==> config.mk <==
export PLATFORM = asap7
export DESIGN_NAME = link_supervisor
export DESIGN_NICKNAME = d
export VERILOG_FILES = /design/src/rtl/link_sup_pkg.sv /design/src/rtl/link_timer.sv /design/src/rtl/link_supervisor.sv
export SDC_FILE = /design/constraint.sdc
export NUM_CORES = 1
export LEC_CHECK = 0
export ABC_AREA = 1
export BUFFER_PORTS_ARGS = -buffer_cell BUFx2_ASAP7_75t_R
export CORE_MARGIN = 1.2
export CORE_UTILIZATION = 52
export CORNER = BC
export CTS_BUF_LIST = BUFx4_ASAP7_75t_R
export CTS_CLUSTER_DIAMETER = 15
export DETAILED_ROUTE_END_ITERATION = 16
export PLACE_DENSITY = 0.87
export SLEW_MARGIN = 10
export SYNTH_ARGS = -nofsm -noshare
export SYNTH_HDL_FRONTEND = slang
export SYNTH_SLANG_ARGS = --single-unit
==> constraint.sdc <==
# times in ps, capacitances in fF
create_clock -name i_clk -period 283 [get_ports i_clk]
set_input_delay 14.15 -clock i_clk [delete_from_list [all_inputs] [get_ports i_clk]]
set_output_delay 14.15 -clock i_clk [all_outputs]
set_load 2 [all_outputs]
==> src/rtl/link_sup_pkg.sv <==
`default_nettype none
// ============================================================================
//  Module      : link_sup_pkg
//  Description : Shared state encodings and width helpers for link_supervisor
//  Revision    : 1.0 - initial release
// ============================================================================
package link_sup_pkg;

    // FSM state encodings (also exported on o_state)
    localparam logic [2:0] c_st_idle   = 3'd0;
    localparam logic [2:0] c_st_send   = 3'd1;
    localparam logic [2:0] c_st_wait   = 3'd2;
    localparam logic [2:0] c_st_hold   = 3'd3;
    localparam logic [2:0] c_st_linked = 3'd4;

    // Larger of two integers
    function automatic int max_of(input int a, input int b);
        return (a > b) ? a : b;
    endfunction

    // Timer width: must hold (largest limit - 1); never narrower than 1 bit
    function automatic int timer_w(input int a, input int b, input int c, input int d);
        int m;
        m = max_of(max_of(a, b), max_of(c, d));
        return ($clog2(m) < 1) ? 1 : $clog2(m);
    endfunction

endpackage
`default_nettype wire

==> src/rtl/link_timer.sv <==
`default_nettype none
// ============================================================================
//  Module      : link_timer
//  Description : Clearable up-counter with enable; o_hit flags the terminal
//                count (i_last) while counting is enabled
//  Revision    : 1.0 - initial release
// ============================================================================
module link_timer #(
    parameter int W = 8
) (
    input  logic         i_clk,
    input  logic         i_rst_n,
    input  logic         i_clr,
    input  logic         i_en,
    input  logic [W-1:0] i_last,
    output logic         o_hit
);

    logic [W-1:0] cnt_q;
    logic [W-1:0] cnt_d;

    // Clear has priority over counting; a hit always causes a state change
    // (and therefore a clear), so the counter never wraps past i_last
    always_comb begin
        cnt_d = cnt_q;
        if (i_clr) begin
            cnt_d = '0;
        end else if (i_en) begin
            cnt_d = cnt_q + 1'b1;
        end
    end

    // Counter register
    always_ff @(posedge i_clk or negedge i_rst_n) begin
        if (!i_rst_n) begin
            cnt_q <= '0;
        end else begin
            cnt_q <= cnt_d;
        end
    end

    assign o_hit = i_en && (cnt_q == i_last);

endmodule
`default_nettype wire

==> src/rtl/link_supervisor.sv <==
`default_nettype none
// ============================================================================
//  Module      : link_supervisor
//  Description : Link-management FSM driving a request/response engine with
//                link-up threshold, response timeout with retries, keepalive
//                probes, optional active probing and event counters
//  Revision    : 1.0 - initial release
// ============================================================================
module link_supervisor
    import link_sup_pkg::*;
#(
    parameter int P_TIMEOUT_CYC   = 1000000,
    parameter int P_KEEPALIVE_CYC = 50000000,
    parameter int P_GAP_CYC       = 1000,
    parameter int P_PROBE_CYC     = 25000000,
    parameter int P_MAX_RETRY     = 3,
    parameter int P_LINK_THRESH   = 2,
    parameter int P_ACTIVE        = 1,
    parameter int P_CNT_W         = 16
) (
    input  logic               i_clk,
    input  logic               i_rst_n,
    input  logic               i_en,
    input  logic               i_done,
    output logic               o_send,
    output logic               o_link,
    output logic [2:0]         o_state,
    output logic               o_timeout,
    output logic [P_CNT_W-1:0] o_tx_cnt,
    output logic [P_CNT_W-1:0] o_rx_cnt,
    output logic [P_CNT_W-1:0] o_drop_cnt
);

    localparam int TW = timer_w(P_TIMEOUT_CYC, P_KEEPALIVE_CYC, P_GAP_CYC, P_PROBE_CYC);
    localparam int GW = $clog2(P_LINK_THRESH + 1);
    localparam int RW = $clog2(P_MAX_RETRY + 1);

    localparam logic [TW-1:0] c_probe_last   = TW'(P_PROBE_CYC - 1);
    localparam logic [TW-1:0] c_timeout_last = TW'(P_TIMEOUT_CYC - 1);
    localparam logic [TW-1:0] c_gap_last     = TW'(P_GAP_CYC - 1);
    localparam logic [TW-1:0] c_keep_last    = TW'(P_KEEPALIVE_CYC - 1);
    localparam logic [GW-1:0] c_thresh       = GW'(P_LINK_THRESH);
    localparam logic [GW:0]   c_thresh_x     = (GW + 1)'(P_LINK_THRESH);
    localparam logic [RW-1:0] c_max_retry    = RW'(P_MAX_RETRY);
    localparam logic          c_active       = (P_ACTIVE != 0);

    logic [2:0]         state_q,   state_d;
    logic               send_q,    send_d;
    logic               link_q,    link_d;
    logic               timeout_q, timeout_d;
    logic [GW-1:0]      good_q,    good_d;
    logic [RW-1:0]      retry_q,   retry_d;
    logic [P_CNT_W-1:0] tx_q,      tx_d;
    logic [P_CNT_W-1:0] rx_q,      rx_d;
    logic [P_CNT_W-1:0] drop_q,    drop_d;

    logic          w_drop_evt;
    logic          w_hit;
    logic          w_tmr_en;
    logic          w_tmr_clr;
    logic [TW-1:0] w_last;

    // Select the terminal count and counting enable for the current state
    always_comb begin
        w_last   = '0;
        w_tmr_en = 1'b0;
        case (state_q)
            c_st_idle:   begin w_last = c_probe_last;   w_tmr_en = c_active; end
            c_st_wait:   begin w_last = c_timeout_last; w_tmr_en = 1'b1;     end
            c_st_hold:   begin w_last = c_gap_last;     w_tmr_en = 1'b1;     end
            c_st_linked: begin w_last = c_keep_last;    w_tmr_en = 1'b1;     end
            default:     begin w_last = '0;             w_tmr_en = 1'b0;     end
        endcase
        w_tmr_en = w_tmr_en && i_en;
    end

    // Any state change (including a forced return to IDLE) restarts the timer
    assign w_tmr_clr = !i_en || (state_d != state_q);

    link_timer #(
        .W (TW)
    ) u_timer (
        .i_clk   (i_clk),
        .i_rst_n (i_rst_n),
        .i_clr   (w_tmr_clr),
        .i_en    (w_tmr_en),
        .i_last  (w_last),
        .o_hit   (w_hit)
    );

    // Next-state and link bookkeeping
    always_comb begin
        state_d    = state_q;
        link_d     = link_q;
        good_d     = good_q;
        retry_d    = retry_q;
        timeout_d  = 1'b0;
        w_drop_evt = 1'b0;
        if (!i_en) begin
            state_d    = c_st_idle;
            link_d     = 1'b0;
            good_d     = '0;
            retry_d    = '0;
            w_drop_evt = link_q;
        end else begin
            case (state_q)
                c_st_idle: begin
                    link_d  = 1'b0;
                    good_d  = '0;
                    retry_d = '0;
                    if (i_done || (c_active && w_hit)) begin
                        state_d = c_st_send;
                    end
                end
                c_st_send: begin
                    state_d = c_st_wait;
                end
                c_st_wait: begin
                    // A response arriving on the timeout cycle still counts
                    if (i_done) begin
                        retry_d = '0;
                        if (good_q < c_thresh) begin
                            good_d = good_q + 1'b1;
                        end
                        if (link_q || (({1'b0, good_q} + 1'b1) >= c_thresh_x)) begin
                            state_d = c_st_linked;
                            link_d  = 1'b1;
                        end else begin
                            state_d = c_st_hold;
                        end
                    end else if (w_hit) begin
                        timeout_d = 1'b1;
                        good_d    = '0;
                        if ((retry_q + 1'b1) == c_max_retry) begin
                            state_d    = c_st_idle;
                            link_d     = 1'b0;
                            retry_d    = '0;
                            w_drop_evt = link_q;
                        end else begin
                            retry_d = retry_q + 1'b1;
                            state_d = c_st_send;
                        end
                    end
                end
                c_st_hold: begin
                    if (w_hit) begin
                        state_d = c_st_send;
                    end
                end
                c_st_linked: begin
                    link_d = 1'b1;
                    // Reply and keepalive collapse into a single exchange
                    if (i_done || w_hit) begin
                        state_d = c_st_send;
                    end
                end
                default: begin
                    state_d = c_st_idle;
                    link_d  = 1'b0;
                end
            endcase
        end
    end

    // Event counters: tx/rx wrap, drop saturates
    always_comb begin
        send_d = (state_d == c_st_send);
        tx_d   = send_d ? (tx_q + 1'b1) : tx_q;
        rx_d   = (i_en && i_done) ? (rx_q + 1'b1) : rx_q;
        drop_d = (w_drop_evt && (drop_q != {P_CNT_W{1'b1}})) ? (drop_q + 1'b1) : drop_q;
    end

    // State and output registers
    always_ff @(posedge i_clk or negedge i_rst_n) begin
        if (!i_rst_n) begin
            state_q   <= c_st_idle;
            send_q    <= 1'b0;
            link_q    <= 1'b0;
            timeout_q <= 1'b0;
            good_q    <= '0;
            retry_q   <= '0;
            tx_q      <= '0;
            rx_q      <= '0;
            drop_q    <= '0;
        end else begin
            state_q   <= state_d;
            send_q    <= send_d;
            link_q    <= link_d;
            timeout_q <= timeout_d;
            good_q    <= good_d;
            retry_q   <= retry_d;
            tx_q      <= tx_d;
            rx_q      <= rx_d;
            drop_q    <= drop_d;
        end
    end

    assign o_send     = send_q;
    assign o_link     = link_q;
    assign o_state    = state_q;
    assign o_timeout  = timeout_q;
    assign o_tx_cnt   = tx_q;
    assign o_rx_cnt   = rx_q;
    assign o_drop_cnt = drop_q;

endmodule
`default_nettype wire

After elaboration in Yosys (flattened, before gate mapping):

Index checks and enable logic that the tools add are counted.

* flip-flop bits (word level): 84
* input port bits: 4
* output and inout port bits: 54
* word-level logic and storage cells: 87

* add/sub/neg operators: 7
* magnitude comparators: 2
* equality and inequality tests: 15
* mux-type cells: 37
* reduce and logical (&&, ||, !) cells: 16

Operators with widths (count)
* $pmux 26 s4: 1
* $mux 26: 2
* $add 16x1->16 const B: 3
* $add 26x1->26 const B: 1
* $eq 26x26->1: 1
* $mux 3: 6
* $mux 1: 16
* $mux 2: 8
* $ne 16x16->1 const B: 1
* $ne 4x4->1 const B: 4
* $pmux 3 s4: 1
* $pmux 2 s2: 2
* $eq 3x1->1 const B: 2
* $eq 3x2->1 const B: 2
* $add 2x1->2 const B: 2
* $logic_and 1x1->1: 4
* $reduce_and 4->1: 1
* $reduce_or 2->1: 2
* $reduce_or 4->1: 1
* $add 2x1->3 const B: 1
* $eq 3x3->1 const B: 1
* $ge 3x2->1 const B: 1
* $logic_not 3->1: 1
* $logic_or 1x1->1: 3
* other kinds (10): 10

Longest topological paths before layout:

Gate-level depths: netlist of run 1.

* word-level depth: 12
* gate-level depth with buffers: 18
* mapped depth without buffers: 16

Cells and area by module:

Synthesis of run 1 repeated with hierarchy kept, for this count alone.

* cell total of the unflattened synthesis: 656
* area total of the unflattened synthesis: 89.157 um^2

Modules (own cells, without submodules)
* link_supervisor: instances 1, cells each 396, area an instance 54.485 um^2, sequential area each 21.987 um^2
* link_timer: instances 1, cells each 260, area an instance 34.671 um^2, sequential area each 9.856 um^2

Worst setup path after synthesis of run 1:

No wires, ideal clock.

* path kind: reg-to-reg
* start: register state_q[0], in the netlist o_state[0]
* end: register tx_q[12], in the netlist o_tx_cnt[12]
* arrival: 300.9 ps
* required time: 267.9 ps
* slack: -33.0 ps
* cell stages (with the launch flop): 15
* buffers on the path: 2
* clock period less this slack: 316.0 ps
* cell sequence: DFFASRHQNx1 > BUFx6f > NAND3x1 > XOR2x2 > NAND2x1 > NOR2x1 > NAND2x1 > NOR2x1 > NAND2x1 > NOR3x1 > OAI21x1 > AOI21x1 > BUFx12f > NAND2x2 > XOR2x1

* longest elaborated chain between the ends: 10
* elaborated cells on any way between the ends: 20

Ends and longest elaborated chain
* start, declared: line link_supervisor.sv:47 `logic [2:0] state_q, state_d;`
* start signal, assigned: line link_supervisor.sv:176 `state_q <= c_st_idle;`
* start signal, assigned: line link_supervisor.sv:186 `state_q <= state_d;`
* parallel branches: the longest is 7 deep, another holds $pmux 26 s4
* $pmux 3 s4 (*): line link_supervisor.sv:106 `case (state_q)`
* $mux 3 (*): line link_supervisor.sv:99 `if (!i_en) begin`
* $eq 3x1->1 (*): line link_supervisor.sv:167 `send_d = (state_d == c_st_send);`
* end signal, assigned: line link_supervisor.sv:192 `tx_q <= tx_d;`
* end, declared: line link_supervisor.sv:53 `logic [P_CNT_W-1:0] tx_q, tx_d;`

Mark *: on every way between the ends.
A chain may end at the register's enable or synchronous reset.

Worst setup path in the final report of run 1:

* start: register state_q[1], in the netlist o_state[1]
* end: register u_timer.cnt_q[24]

* longest elaborated chain between the ends: 12
* elaborated cells on any way between the ends: 23

Ends and longest elaborated chain
* parallel branches: the longest is 9 deep, another holds $pmux 26 s4
* $ne 3x3->1 (*): line link_supervisor.sv:78 `assign w_tmr_clr = !i_en || (state_d != state_q);`
* $logic_or 1x1->1 (*): line link_supervisor.sv:78
* $mux 26 (*): line link_timer.sv:26 `if (i_clr) begin`
* net u_timer.cnt_d[24]: line link_timer.sv:20 `logic [W-1:0] cnt_d;`
* end signal, assigned: line link_timer.sv:38 `cnt_q <= cnt_d;`
* end, declared: line link_timer.sv:19 `logic [W-1:0] cnt_q;`

Mark *: on every way through the listed nets, which the timed path passes.

==> impl_metrics.py, run 1 <==
metrics = {
    "sta": {
        "drv_slew": 0,
        "final.setup_skew_ps": 4.73,
        "finalHoldViolations": 1,
        "setup_viol": 63,
        "max_freq_mhz": 3190,
        "setup_slack_ps": -30.1,
        "rsz0062_at_grt": "true",
        "slew_headroom": 0.577,
        "hold_ws_ps": -3.04,
        "tns_ps": -1402,
        "period_minus_slack_ps": 313,
        "fin_crit_sh": 1.11,
        "worst_pin_slew_ps": 135,
    },
    "critical_path": {
        "cp-end-kind": "flip-flop",
        "crit_family": "simple AND/OR/NAND/NOR gates",
        "crit_type": "flip-flop to flip-flop",
        "required_ps": 328,
        "cp_slowest_cell": "DFFASRHQNx1",
        "cp_max_fo": 7,
        "crit_chain": "BUFx6f > BUFx6f > AND2x4 > NAND2x1 > BUFx3 > AOI21x1 > OAI21x1 > NOR2x1 > NAND2x1 > OAI21x1 > BUFx3 > NAND2x1 > AOI211x1 > INVx1 > NAND2x1 > NAND2x2 > BUFx6f > NOR2x2",
        "cp_data_arrival_time_ps": 358,
        "crit_top_cell": "NAND2x1",
        "startpoint_type": "flip-flop",
        "timing.critical_path.buf_inv": 6,
        "cpPeakStageDelay_ps": 48,
    },
    "die": {
        "die_y_um": 15.4,
        "start_util": 0.535,
        "die_width_um": 15.4,
        "die_area_um2": 237,
        "coreArea_um2": 164,
        "rows": 47,
        "num_io_pins": 58,
    },
    "worst_hold_path": {
        "hold_class": "input port to async pin",
    },
    "detailed_routing": {
        "viasPerCell": 6.11,
        "m2Wirelength_um": 595,
        "postRouteAntennaNets": 0,
        "firstDrtPassIters": 4,
        "vias": 6187,
        "m4_length_um": 134,
        "routedWlPerCell_um": 1.63,
        "drt_iter0_markers": 101,
        "wl_m3_um": 880,
        "drc": 0,
        "routed_wl_um": 1650,
        "highest_layer": "M5",
    },
    "run_status": {
        "status": "complete, but fails checks",
        "violations": "negative hold slack, negative setup slack",
    },
    "synthesis": {
        "syn_area_um2": 87.9,
        "yosys.area.top_type": "DFFASRHQNx1",
        "synth.distinct_cells": 36,
        "synth_most_common_cell": "INVx1",
        "ys_warn_count": 1,
        "synthCells": 653,
        "yosys-top-cells-area": "DFFASRHQNx1 36%, XOR2x2 11%, NAND2x1 9.6%",
        "synth_top_area_share": 0.362,
        "ys.flop_type": "DFFASRHQNx1",
        "ys_async_sr_fraction": 1.00,
        "synth_common_cells": "104 x INVx1, 96 x NAND2x1, 95 x NOR2x1, 84 x DFFASRHQNx1, 63 x XOR2x2",
        "ys_seq_elements": 84,
        "syn_area_per_cell_um2": 0.135,
        "yosysSeqAreaShare": 0.362,
    },
    "grt": {
        "first_global_vias": 5795,
        "track_usage": 0.0860,
        "grt_remaining_overflow": 0,
        "grt_max_degree": 85,
        "grt_pass1_wl_um": 2700,
    },
    "layout": {
        "syn_to_final_growth_pct": 27.8,
        "fin_nets": 917,
        "finalNonFillerCells": 1012,
        "fin_area_um2": 112,
        "drive_gt1_frac": 0.381,
        "n_fill_cell": 714,
        "antenna_cells": 0,
    },
    "pwr": {
        "p_leak_nw": 69.9,
        "p_per_area_nw_per_um2": 15000,
        "ir_drop_uv": 4830,
    },
    "placed_design": {
        "dp_cells": 982,
        "hpwl_um": 1260,
        "dpl-instance-area_um2": 108,
        "portBuffers": 57,
        "place.gp.congestion": 0.576,
    },
    "clock_tree": {
        "cts_tree": "built",
        "numCtsBuffers": 9,
        "clock_latency_ps": 51,
        "cts_sinks": 84,
        "root_buffer": "BUFx4",
        "clk_path_buf_depth": 2,
        "htree_levels": 3,
        "clk_pin_slew_ps": 22,
    },
    "flow_run": {
        "cap_viol_max_count": 0,
    },
}
tightest hold or removal path, stage by stage:
cell	delay, ps
BUFx2	10
BUFx2	11
BUFx2	12
BUFx6f	30
layout by cell type (no fill, tap or decap), drive strengths merged:
cell type / count
BUF: 192
INV: 115
NAND2: 103
NOR2: 101
DFFASRHQN: 84
TIEHI: 84
XOR2: 65
OAI21: 44
AOI21: 24
AND3: 18
AND2: 18
AO21: 18
NAND3: 11
OA21: 9
AND4: 8
NOR3: 6
OR2: 3
AOI22: 3
AOI211: 3
XNOR2: 3
AND5: 2
AOI221: 1
OA211: 1
OR4: 1
CKINVDC: 1
worst paths after layout:
path,startpoint,end,slack [ps],cells past startpoint
max,o_state[1],u_timer.cnt_q[24],-30,18
min,i_rst_n,o_rx_cnt[5],-3,4
max reg2reg,o_state[1],u_timer.cnt_q[24],-30,18
min reg2reg,o_drop_cnt[13],o_drop_cnt[13],38,1
max in group asynchronous,i_rst_n,o_timeout,236,4
min in group i_clk,i_en,o_rx_cnt[1],2,4
per-layer routing:
metal | GRT usage | vias to the layer above
M1 | - | 2438
M2 | 0.188 | 3391
M3 | 0.182 | 310
M4 | 0.0222 | 48
M5 | 0.0247 | 0
M6 | 0 | 0
M7 | 0 | -
area by class of cell:
cell class	instances	area, um^2	area share
tap	94	2.74	0.0244
multi-input combinational	442	50.4	0.449
clock buffer	10	1.02	0.00908
clock inverter	6	0.787	0.00700
sequential	84	31.8	0.283
timing repair buffer	182	16.8	0.149
tie	84	3.67	0.0327
inverter	110	5.09	0.0453
per-stage QoR:
stage          utilization  power, mW  worst slack, ps
6_report             0.683       1.69            -30.1
5_1_grt              0.683       1.75            -39.3
4_1_cts              0.671       1.66            -26.9
3_5_place_dp         0.654       1.39            -28.3
3_3_place_gp         0.654       1.38            -24.1
2_1_floorplan            -       1.17            -28.7
cells by family (layout without fill, tap and decap cells):
kind of cell / after synthesis / count (layout) / synth area share
xor gates and xnor gates: 68 / 68 / 0.124
other: 1 / 84 / 0.000498
AOI/OAI and AO/OA: 103 / 103 / 0.134
DFF: 84 / 84 / 0.362
buffers and inverters: 126 / 308 / 0.0831
and+or+nand+nor: 271 / 271 / 0.296
what timing repair did:
action | 4_1_cts | 5_1_grt
pin swaps | 6 | 17
setup buffers | 3 | 7
hold buffers | 3 | 0
endpoints found under the setup margin | 62 | 64
cloned | 2 | 0
resized for setup | 11 | 31
endpoints found under the hold margin | 85 | 0
state kept, by name, indices dropped and copies added, names as in the netlist:
signal and count:
o_link 1, o_timeout 1, u_timer.cnt_q 26, o_drop_cnt 16, o_tx_cnt 16, o_send 1
o_state 3, o_rx_cnt 16, good_q 2, retry_q 2
report_power, final:
part	leakage, nW	total (mW)	internal [mW]	switching (mW)
clock	1.20	0.274	0.101	0.173
combinational	59.5	0.828	0.403	0.425
sequential	9.22	0.586	0.484	0.102
total	69.9	1.69	0.988	0.699
No activity file was read; power rests on OpenSTA's default activity.
==> run 2, diff against run 1 <==
--- a/config.mk
+++ b/config.mk
@@ -13,8 +13,10 @@
 export CTS_BUF_LIST = BUFx4_ASAP7_75t_R
 export CTS_CLUSTER_DIAMETER = 15
 export DETAILED_ROUTE_END_ITERATION = 16
-export PLACE_DENSITY = 0.87
+export PLACE_DENSITY = 0.86
 export SLEW_MARGIN = 10
 export SYNTH_ARGS = -nofsm -noshare
 export SYNTH_HDL_FRONTEND = slang
+export SYNTH_HIERARCHICAL = 1
+export SYNTH_MINIMUM_KEEP_SIZE = 0
 export SYNTH_SLANG_ARGS = --single-unit
==> run 2 against run 1 <==
  * The run still ends with negative hold slack, negative setup slack unresolved
  * Global-route usage is 0.50 points higher
  * Critical path depth grew 5
  * Critical endpoint is now u_timer/cnt_q[12]
  * Register-to-register slack worse by 79 ps
  * Die area grew 1.2%
  * Critical path type unchanged
  * Flip-flop and latch count did not move
  * Hold slack improved by 2.1 ps
  * Non-clock buffer count fell by 8
  * Via count is 2.5% higher
  * Power is 2.0% lower
  * Sequential share of layout area decreased by 0.16 points
  * Clock skew decreased by 1.1 ps
==> impl_metrics.py, run 2 <==
metrics = {
    "layout": {
        "final_cell_mix": "95 x INVx1, 93 x BUFx3, 84 x DFFASRHQNx1, 84 x TIEHIx1, 73 x NOR2x1",
        "regMostFlops": "u_timer/cnt_q",
        "largest_register_ffs": 26,
        "fin_nets": 906,
        "final_common_cell": "INVx1",
        "syn_to_final_growth_pct": 26.8,
        "drive_gt1_frac": 0.389,
        "n_fill_cell": 799,
        "antenna_cells": 0,
        "fin_area_um2": 113,
    },
    "clock_tree": {
        "clk_pin_slew_ps": 21,
        "clock_latency_ps": 50,
        "root_buffer": "BUFx4",
        "numCtsBuffers": 9,
        "htree_levels": 3,
        "cts_tree": "built",
        "clk_path_buf_depth": 2,
        "cts_sinks": 84,
    },
    "synthesis": {
        "synth_common_cells": "100 x INVx1, 84 x DFFASRHQNx1, 80 x NOR2x1, 73 x NAND2x1, 43 x XOR2x2",
        "synth_most_common_cell": "INVx1",
        "syn_area_um2": 89.2,
        "ys_seq_elements": 84,
        "ys_async_sr_fraction": 1.00,
        "yosysSeqAreaShare": 0.357,
        "ys.flop_type": "DFFASRHQNx1",
        "synth.distinct_cells": 42,
        "synth_top_area_share": 0.357,
        "syn_area_per_cell_um2": 0.136,
        "synthCells": 656,
        "ys_warn_count": 33,
        "yosys.area.top_type": "DFFASRHQNx1",
        "yosys-top-cells-area": "DFFASRHQNx1 36%, NOR2x1 7.8%, XOR2x2 7.7%",
    },
    "sta": {
        "finalHoldViolations": 7,
        "hold_ws_ps": -0.930,
        "drv_slew": 0,
        "tns_ps": -4488,
        "rsz0062_at_grt": "true",
        "worst_pin_slew_ps": 108,
        "setup_slack_ps": -109,
        "final.setup_skew_ps": 3.64,
        "setup_viol": 65,
        "slew_headroom": 0.662,
        "fin_crit_sh": 1.39,
        "max_freq_mhz": 2550,
        "period_minus_slack_ps": 392,
    },
    "grt": {
        "first_global_vias": 6042,
        "track_usage": 0.0910,
        "grt_max_degree": 55,
        "grt_remaining_overflow": 0,
        "grt_pass1_wl_um": 2870,
    },
    "critical_path": {
        "startpoint_type": "flip-flop",
        "cpPeakStageDelay_ps": 56,
        "cp_max_fo": 6,
        "cp_slowest_cell": "DFFASRHQNx1",
        "crit_chain": "BUFx3 > BUFx3 > AO21x2 > INVx2 > AO22x2 > NOR2x1 > NAND2x1 > NOR2x1 > NAND2x1 > NOR2x1 > INVx2 > NOR2x1 > AO22x2 > NAND2x2 > NAND3x2 > XOR2x2 > NAND2x2 > NOR2x2 > NOR2x2 > NAND2x2 > NOR2x2 > AO21x2 > NOR2x2",
        "required_ps": 319,
        "cp_data_arrival_time_ps": 429,
        "cp-end-kind": "flip-flop",
        "crit_type": "flip-flop to flip-flop",
    },
    "placed_design": {
        "hpwl_um": 1310,
        "dpl-instance-area_um2": 106,
        "portBuffers": 57,
        "place.gp.congestion": 0.571,
        "pre_cts_ws_ps": -112,
    },
    "flow_run": {
        "cap_viol_max_count": 0,
    },
    "die": {
        "rows": 47,
        "coreArea_um2": 165,
        "die_area_um2": 240,
        "die_width_um": 15.5,
        "num_io_pins": 58,
        "die_y_um": 15.5,
        "start_util": 0.540,
    },
    "pwr": {
        "ir_drop_uv": 5260,
        "p_per_area_nw_per_um2": 14600,
        "p_leak_nw": 66.1,
    },
    "detailed_routing": {
        "vias": 6340,
        "drt_iter0_markers": 113,
        "postRouteAntennaNets": 0,
        "routedWlPerCell_um": 1.73,
        "routed_wl_um": 1730,
        "viasPerCell": 6.33,
        "firstDrtPassIters": 4,
        "drc": 0,
    },
    "worst_hold_path": {
        "hold_class": "input port to async pin",
    },
    "run_status": {
        "violations": "negative hold slack, negative setup slack",
        "status": "complete, but fails checks",
    },
}
## run 2: cell count changes after synthesis, sizes merged, moves of 5 or more
cell	delta
AND3	+9
AO21	+5
AO22	+8
BUF	+7
NAND2	-16
NAND3	+8
NOR3	+11
OAI21	-8
OAI22	+5
OR4	+5
XOR2	-22
## run 2: logic make-up (layout without fill, tap and decap cells)
kind of cell | after synthesis | after routing | share of synthesized area
and+or+nand+nor | 279 | 280 | 0.331
other | 3 | 86 | 0.00147
DFF | 84 | 84 | 0.357
buffers and inverters | 134 | 301 | 0.0859
xor gates and xnor gates | 45 | 45 | 0.0809
AOI/OAI and AO/OA | 111 | 111 | 0.143
## run 2: area by class of cell
cell class,instances,area (um^2),share of cell area
clock buffer,9,0.919,0.00813
clock inverter,7,1.11,0.00980
inverter,111,5.23,0.0463
multi-input combinational,436,51.8,0.458
sequential,84,31.8,0.282
tap,94,2.74,0.0242
tie,86,3.76,0.0333
timing repair buffer,174,15.6,0.138
## run 2: what timing repair did
item                       CTS  global route
pin swaps                   30            21
hold endpoints to repair    31             0
hold buffers                 5             0
setup endpoints to repair   65            65
setup buffers               20             5
cloned                       3             0
gates resized for setup     47             8
## run 2: critical path: cells and delay by family, from the launching register on
family,cells,cell delay (ps)
compound gates,4,85
flops,1,56
buf+inv,4,57
simple gates,14,149
xor+xnor,1,27
## run 2: per-stage QoR
step	cells	hold slack (ps)	util	power, mW
after global routing	1001	1.46	0.684	1.71
final	1001	-0.930	0.684	1.65
after global placement	956	34.2	0.643	1.32
after floorplan	739	-2.75	-	1.15
after CTS	998	3.53	0.682	1.65
after detailed placement	956	33.5	0.643	1.34
## run 2: per-layer routing
metal / global-route usage / wire length, um / up-vias
M1: - / - / 2459
M2: 0.202 / 639 / 3506
M3: 0.193 / 911 / 333
M4: 0.0183 / 136 / 42
M5: 0.0269 / 45 / 0
M6: 0 / 0 / 0
M7: 0 / 0 / -
## run 2: power by group
| part | internal (mW) | switching (mW) | total (mW) |
|---|---|---|---|
| clock network | 0.0956 | 0.182 | 0.278 |
| logic | 0.393 | 0.433 | 0.826 |
| registers | 0.458 | 0.0935 | 0.551 |
| total | 0.946 | 0.708 | 1.65 |
## run 2: path summary, 6_finish.rpt
kind / from / end / slack, ps / cells past startpoint
min in group i_clk: i_done / o_timeout / 14 / 5
worst max register to register: o_state[1] / u_timer/cnt_q[12] / -109 / 23
max in group asynchronous: i_rst_n / retry_q[0] / 242 / 4
worst max-delay path: o_state[1] / u_timer/cnt_q[12] / -109 / 23
worst min-delay path: i_rst_n / u_timer/cnt_q[19] / -0.9 / 4
worst min register to register: o_drop_cnt[14] / o_drop_cnt[14] / 40 / 1
==> run 3, diff against run 2 <==
==> constraint.sdc (replaced) <==
# times in ps, capacitances in fF
create_clock -name i_clk -period 283 [get_ports i_clk]
set_input_delay 14.15 -clock i_clk [delete_from_list [all_inputs] [get_ports i_clk]]
set_output_delay 14.15 -clock i_clk [all_outputs]
set_load 5 [all_outputs]
==> run 3 against run 2 <==
  * The flow finishes with violations (negative setup slack)
  * Non-clock buffer count stayed put
  * Register-to-register slack got worse by 5 ps
  * Critical path depth unchanged
  * Cell count decreased by 0.20%
  * Sequential power is essentially flat
  * Setup slack got worse by 5.2 ps
  * Count of clock-buffer cells in the layout did not move
  * First-iteration DRC count decreased by 7.1%
  * Largest power group unchanged
==> impl_metrics.py, run 3 (synthesis results as in run 2) <==
metrics = {
    "run_status": {
        "status": "complete, but fails checks",
        "violations": "negative setup slack",
    },
    "placed_design": {
        "portBuffers": 57,
        "dpl-instance-area_um2": 106,
        "pre_cts_ws_ps": -121,
        "hpwl_um": 1270,
        "dp_cells": 957,
        "place.gp.congestion": 0.567,
    },
    "grt": {
        "track_usage": 0.0885,
        "grt-busiest-layer": "M2",
        "grt_pass1_wl_um": 2800,
        "grt.m4_usage": 0.0175,
        "use_m3": 0.182,
        "first_global_vias": 5998,
        "grt_max_degree": 40,
        "grt_remaining_overflow": 0,
        "grtUsagem2": 0.203,
    },
    "sta": {
        "finalHoldViolations": 0,
        "rsz0062_at_grt": "true",
        "hold_ws_ps": 3.61,
        "slew_headroom": 0.643,
        "max_freq_mhz": 2520,
        "setup_viol": 65,
        "period_minus_slack_ps": 397,
        "tns_ps": -4808,
        "drv_slew": 0,
        "fin_crit_sh": 1.40,
        "setup_slack_ps": -114,
        "final.setup_skew_ps": 4.40,
        "worst_pin_slew_ps": 114,
    },
    "detailed_routing": {
        "viasPerCell": 6.38,
        "vias": 6372,
        "postRouteAntennaNets": 0,
        "routedWlPerCell_um": 1.75,
        "drc": 0,
        "drt_iter0_markers": 105,
        "wl_m3_um": 918,
        "m4_length_um": 146,
        "firstDrtPassIters": 3,
        "m2Wirelength_um": 636,
        "routed_wl_um": 1750,
    },
    "worst_hold_path": {
        "hold_class": "input port to async pin",
    },
    "layout": {
        "drive_gt1_frac": 0.391,
        "utilization": 0.685,
        "fin_area_um2": 113,
        "final_common_cell": "INVx1",
        "final_cell_mix": "93 x INVx1, 87 x BUFx3, 84 x DFFASRHQNx1, 84 x TIEHIx1, 72 x NOR2x1",
        "n_fill_cell": 704,
        "antenna_cells": 0,
        "finalNonFillerCells": 999,
        "syn_to_final_growth_pct": 26.9,
        "largest_register_ffs": 26,
        "regMostFlops": "u_timer/cnt_q",
        "fin_nets": 905,
    },
    "critical_path": {
        "timing.critical_path.buf_inv": 3,
        "startpoint_type": "flip-flop",
        "required_ps": 322,
        "crit_top_cell": "NAND2x2",
        "crit_family": "simple AND/OR/NAND/NOR gates",
        "crit_type": "flip-flop to flip-flop",
        "cp_slowest_cell": "DFFASRHQNx1",
        "cpPeakStageDelay_ps": 59,
        "cp-end-kind": "flip-flop",
        "crit_chain": "NAND2x2 > BUFx6f > NAND2x2 > INVx1 > AO22x2 > NOR2x1 > NAND2x1 > NOR2x1 > NAND2x1 > NOR2x1 > INVx2 > NOR2x1 > AO22x2 > NAND2x2 > NAND3x2 > XOR2x2 > NAND2x2 > NOR2x2 > NOR2x2 > NAND2x2 > NOR2x2 > AO21x2 > NOR2x2",
        "cp_max_fo": 7,
        "cp_data_arrival_time_ps": 436,
    },
    "clock_tree": {
        "clk_path_buf_depth": 2,
        "htree_levels": 3,
        "numCtsBuffers": 9,
        "clk_pin_slew_ps": 21,
        "cts_tree": "built",
        "root_buffer": "BUFx4",
        "clock_latency_ps": 50,
        "cts_sinks": 84,
    },
    "die": {
        "die_width_um": 15.5,
        "rows": 47,
        "die_area_um2": 240,
        "start_util": 0.540,
        "num_io_pins": 58,
        "coreArea_um2": 165,
        "die_y_um": 15.5,
    },
    "flow_run": {
        "cap_viol_max_count": 0,
    },
    "pwr": {
        "ir_drop_uv": 4530,
        "p_leak_nw": 67.0,
        "finalPower_mw": 1.75,
        "p_per_area_nw_per_um2": 15400,
    },
}
## run 3: report_power, final
part | switching (mW) | leakage [nW] | internal, mW
Clock | 0.168 | 1.04 | 0.0889
Sequential | 0.0938 | 9.03 | 0.458
Combinational | 0.535 | 57.0 | 0.401
Total | 0.797 | 67.0 | 0.948
## run 3: worst reg2reg max path, stage by stage, from the launching register on
cell	delay, ps
DFFASRHQNx1	59
NAND2x2	25
BUFx6f	18
NAND2x2	11
INVx1	11
AO22x2	18
NOR2x1	8
NAND2x1	11
NOR2x1	10
NAND2x1	11
NOR2x1	13
INVx2	11
NOR2x1	11
AO22x2	22
NAND2x2	13
NAND3x2	9
XOR2x2	27
NAND2x2	9
NOR2x2	13
NOR2x2	12
NAND2x2	17
NOR2x2	16
AO21x2	23
NOR2x2	7
## run 3: path summary, 6_finish.rpt
check                      depth (start not counted)  slack [ps]      startpoint                 to
hold reg to reg                                    1          41  o_drop_cnt[14]     o_drop_cnt[14]
min in group i_clk                                 4           4          i_done         o_state[1]
setup / recovery                                  23        -114      o_state[0]  u_timer/cnt_q[12]
max in group asynchronous                          4         232         i_rst_n  u_timer/cnt_q[12]
setup reg to reg                                  23        -114      o_state[0]  u_timer/cnt_q[12]
hold / removal                                     4           4         i_rst_n             o_send
## run 3: timing repair
item | 4_1_cts | 5_1_grt
gates resized for setup | 51 | 16
hold buffers | 5 | 0
pin swaps | 29 | 11
endpoints found under the hold margin | 33 | 0
setup buffers | 16 | 8
setup endpoints to repair | 65 | 65
gates cloned | 2 | 0
## run 3: per-layer routing
metal / up-vias / share of wire
M7: - / 0
M6: 0 / 0
M5: 0 / 0.027
M4: 40 / 0.083
M3: 352 / 0.52
M2: 3526 / 0.36
M1: 2454 / -
## run 3: cell type report
class | instances | area, um^2 | area share
inverters | 111 | 5.32 | 0.0470
clock buffers | 9 | 0.919 | 0.00812
repair buffers | 174 | 16.2 | 0.143
well taps | 94 | 2.74 | 0.0242
flip-flops and latches | 84 | 31.8 | 0.281
clock inverters | 6 | 0.700 | 0.00618
tie cells | 86 | 3.76 | 0.0332
multi-input cells | 435 | 51.7 | 0.457
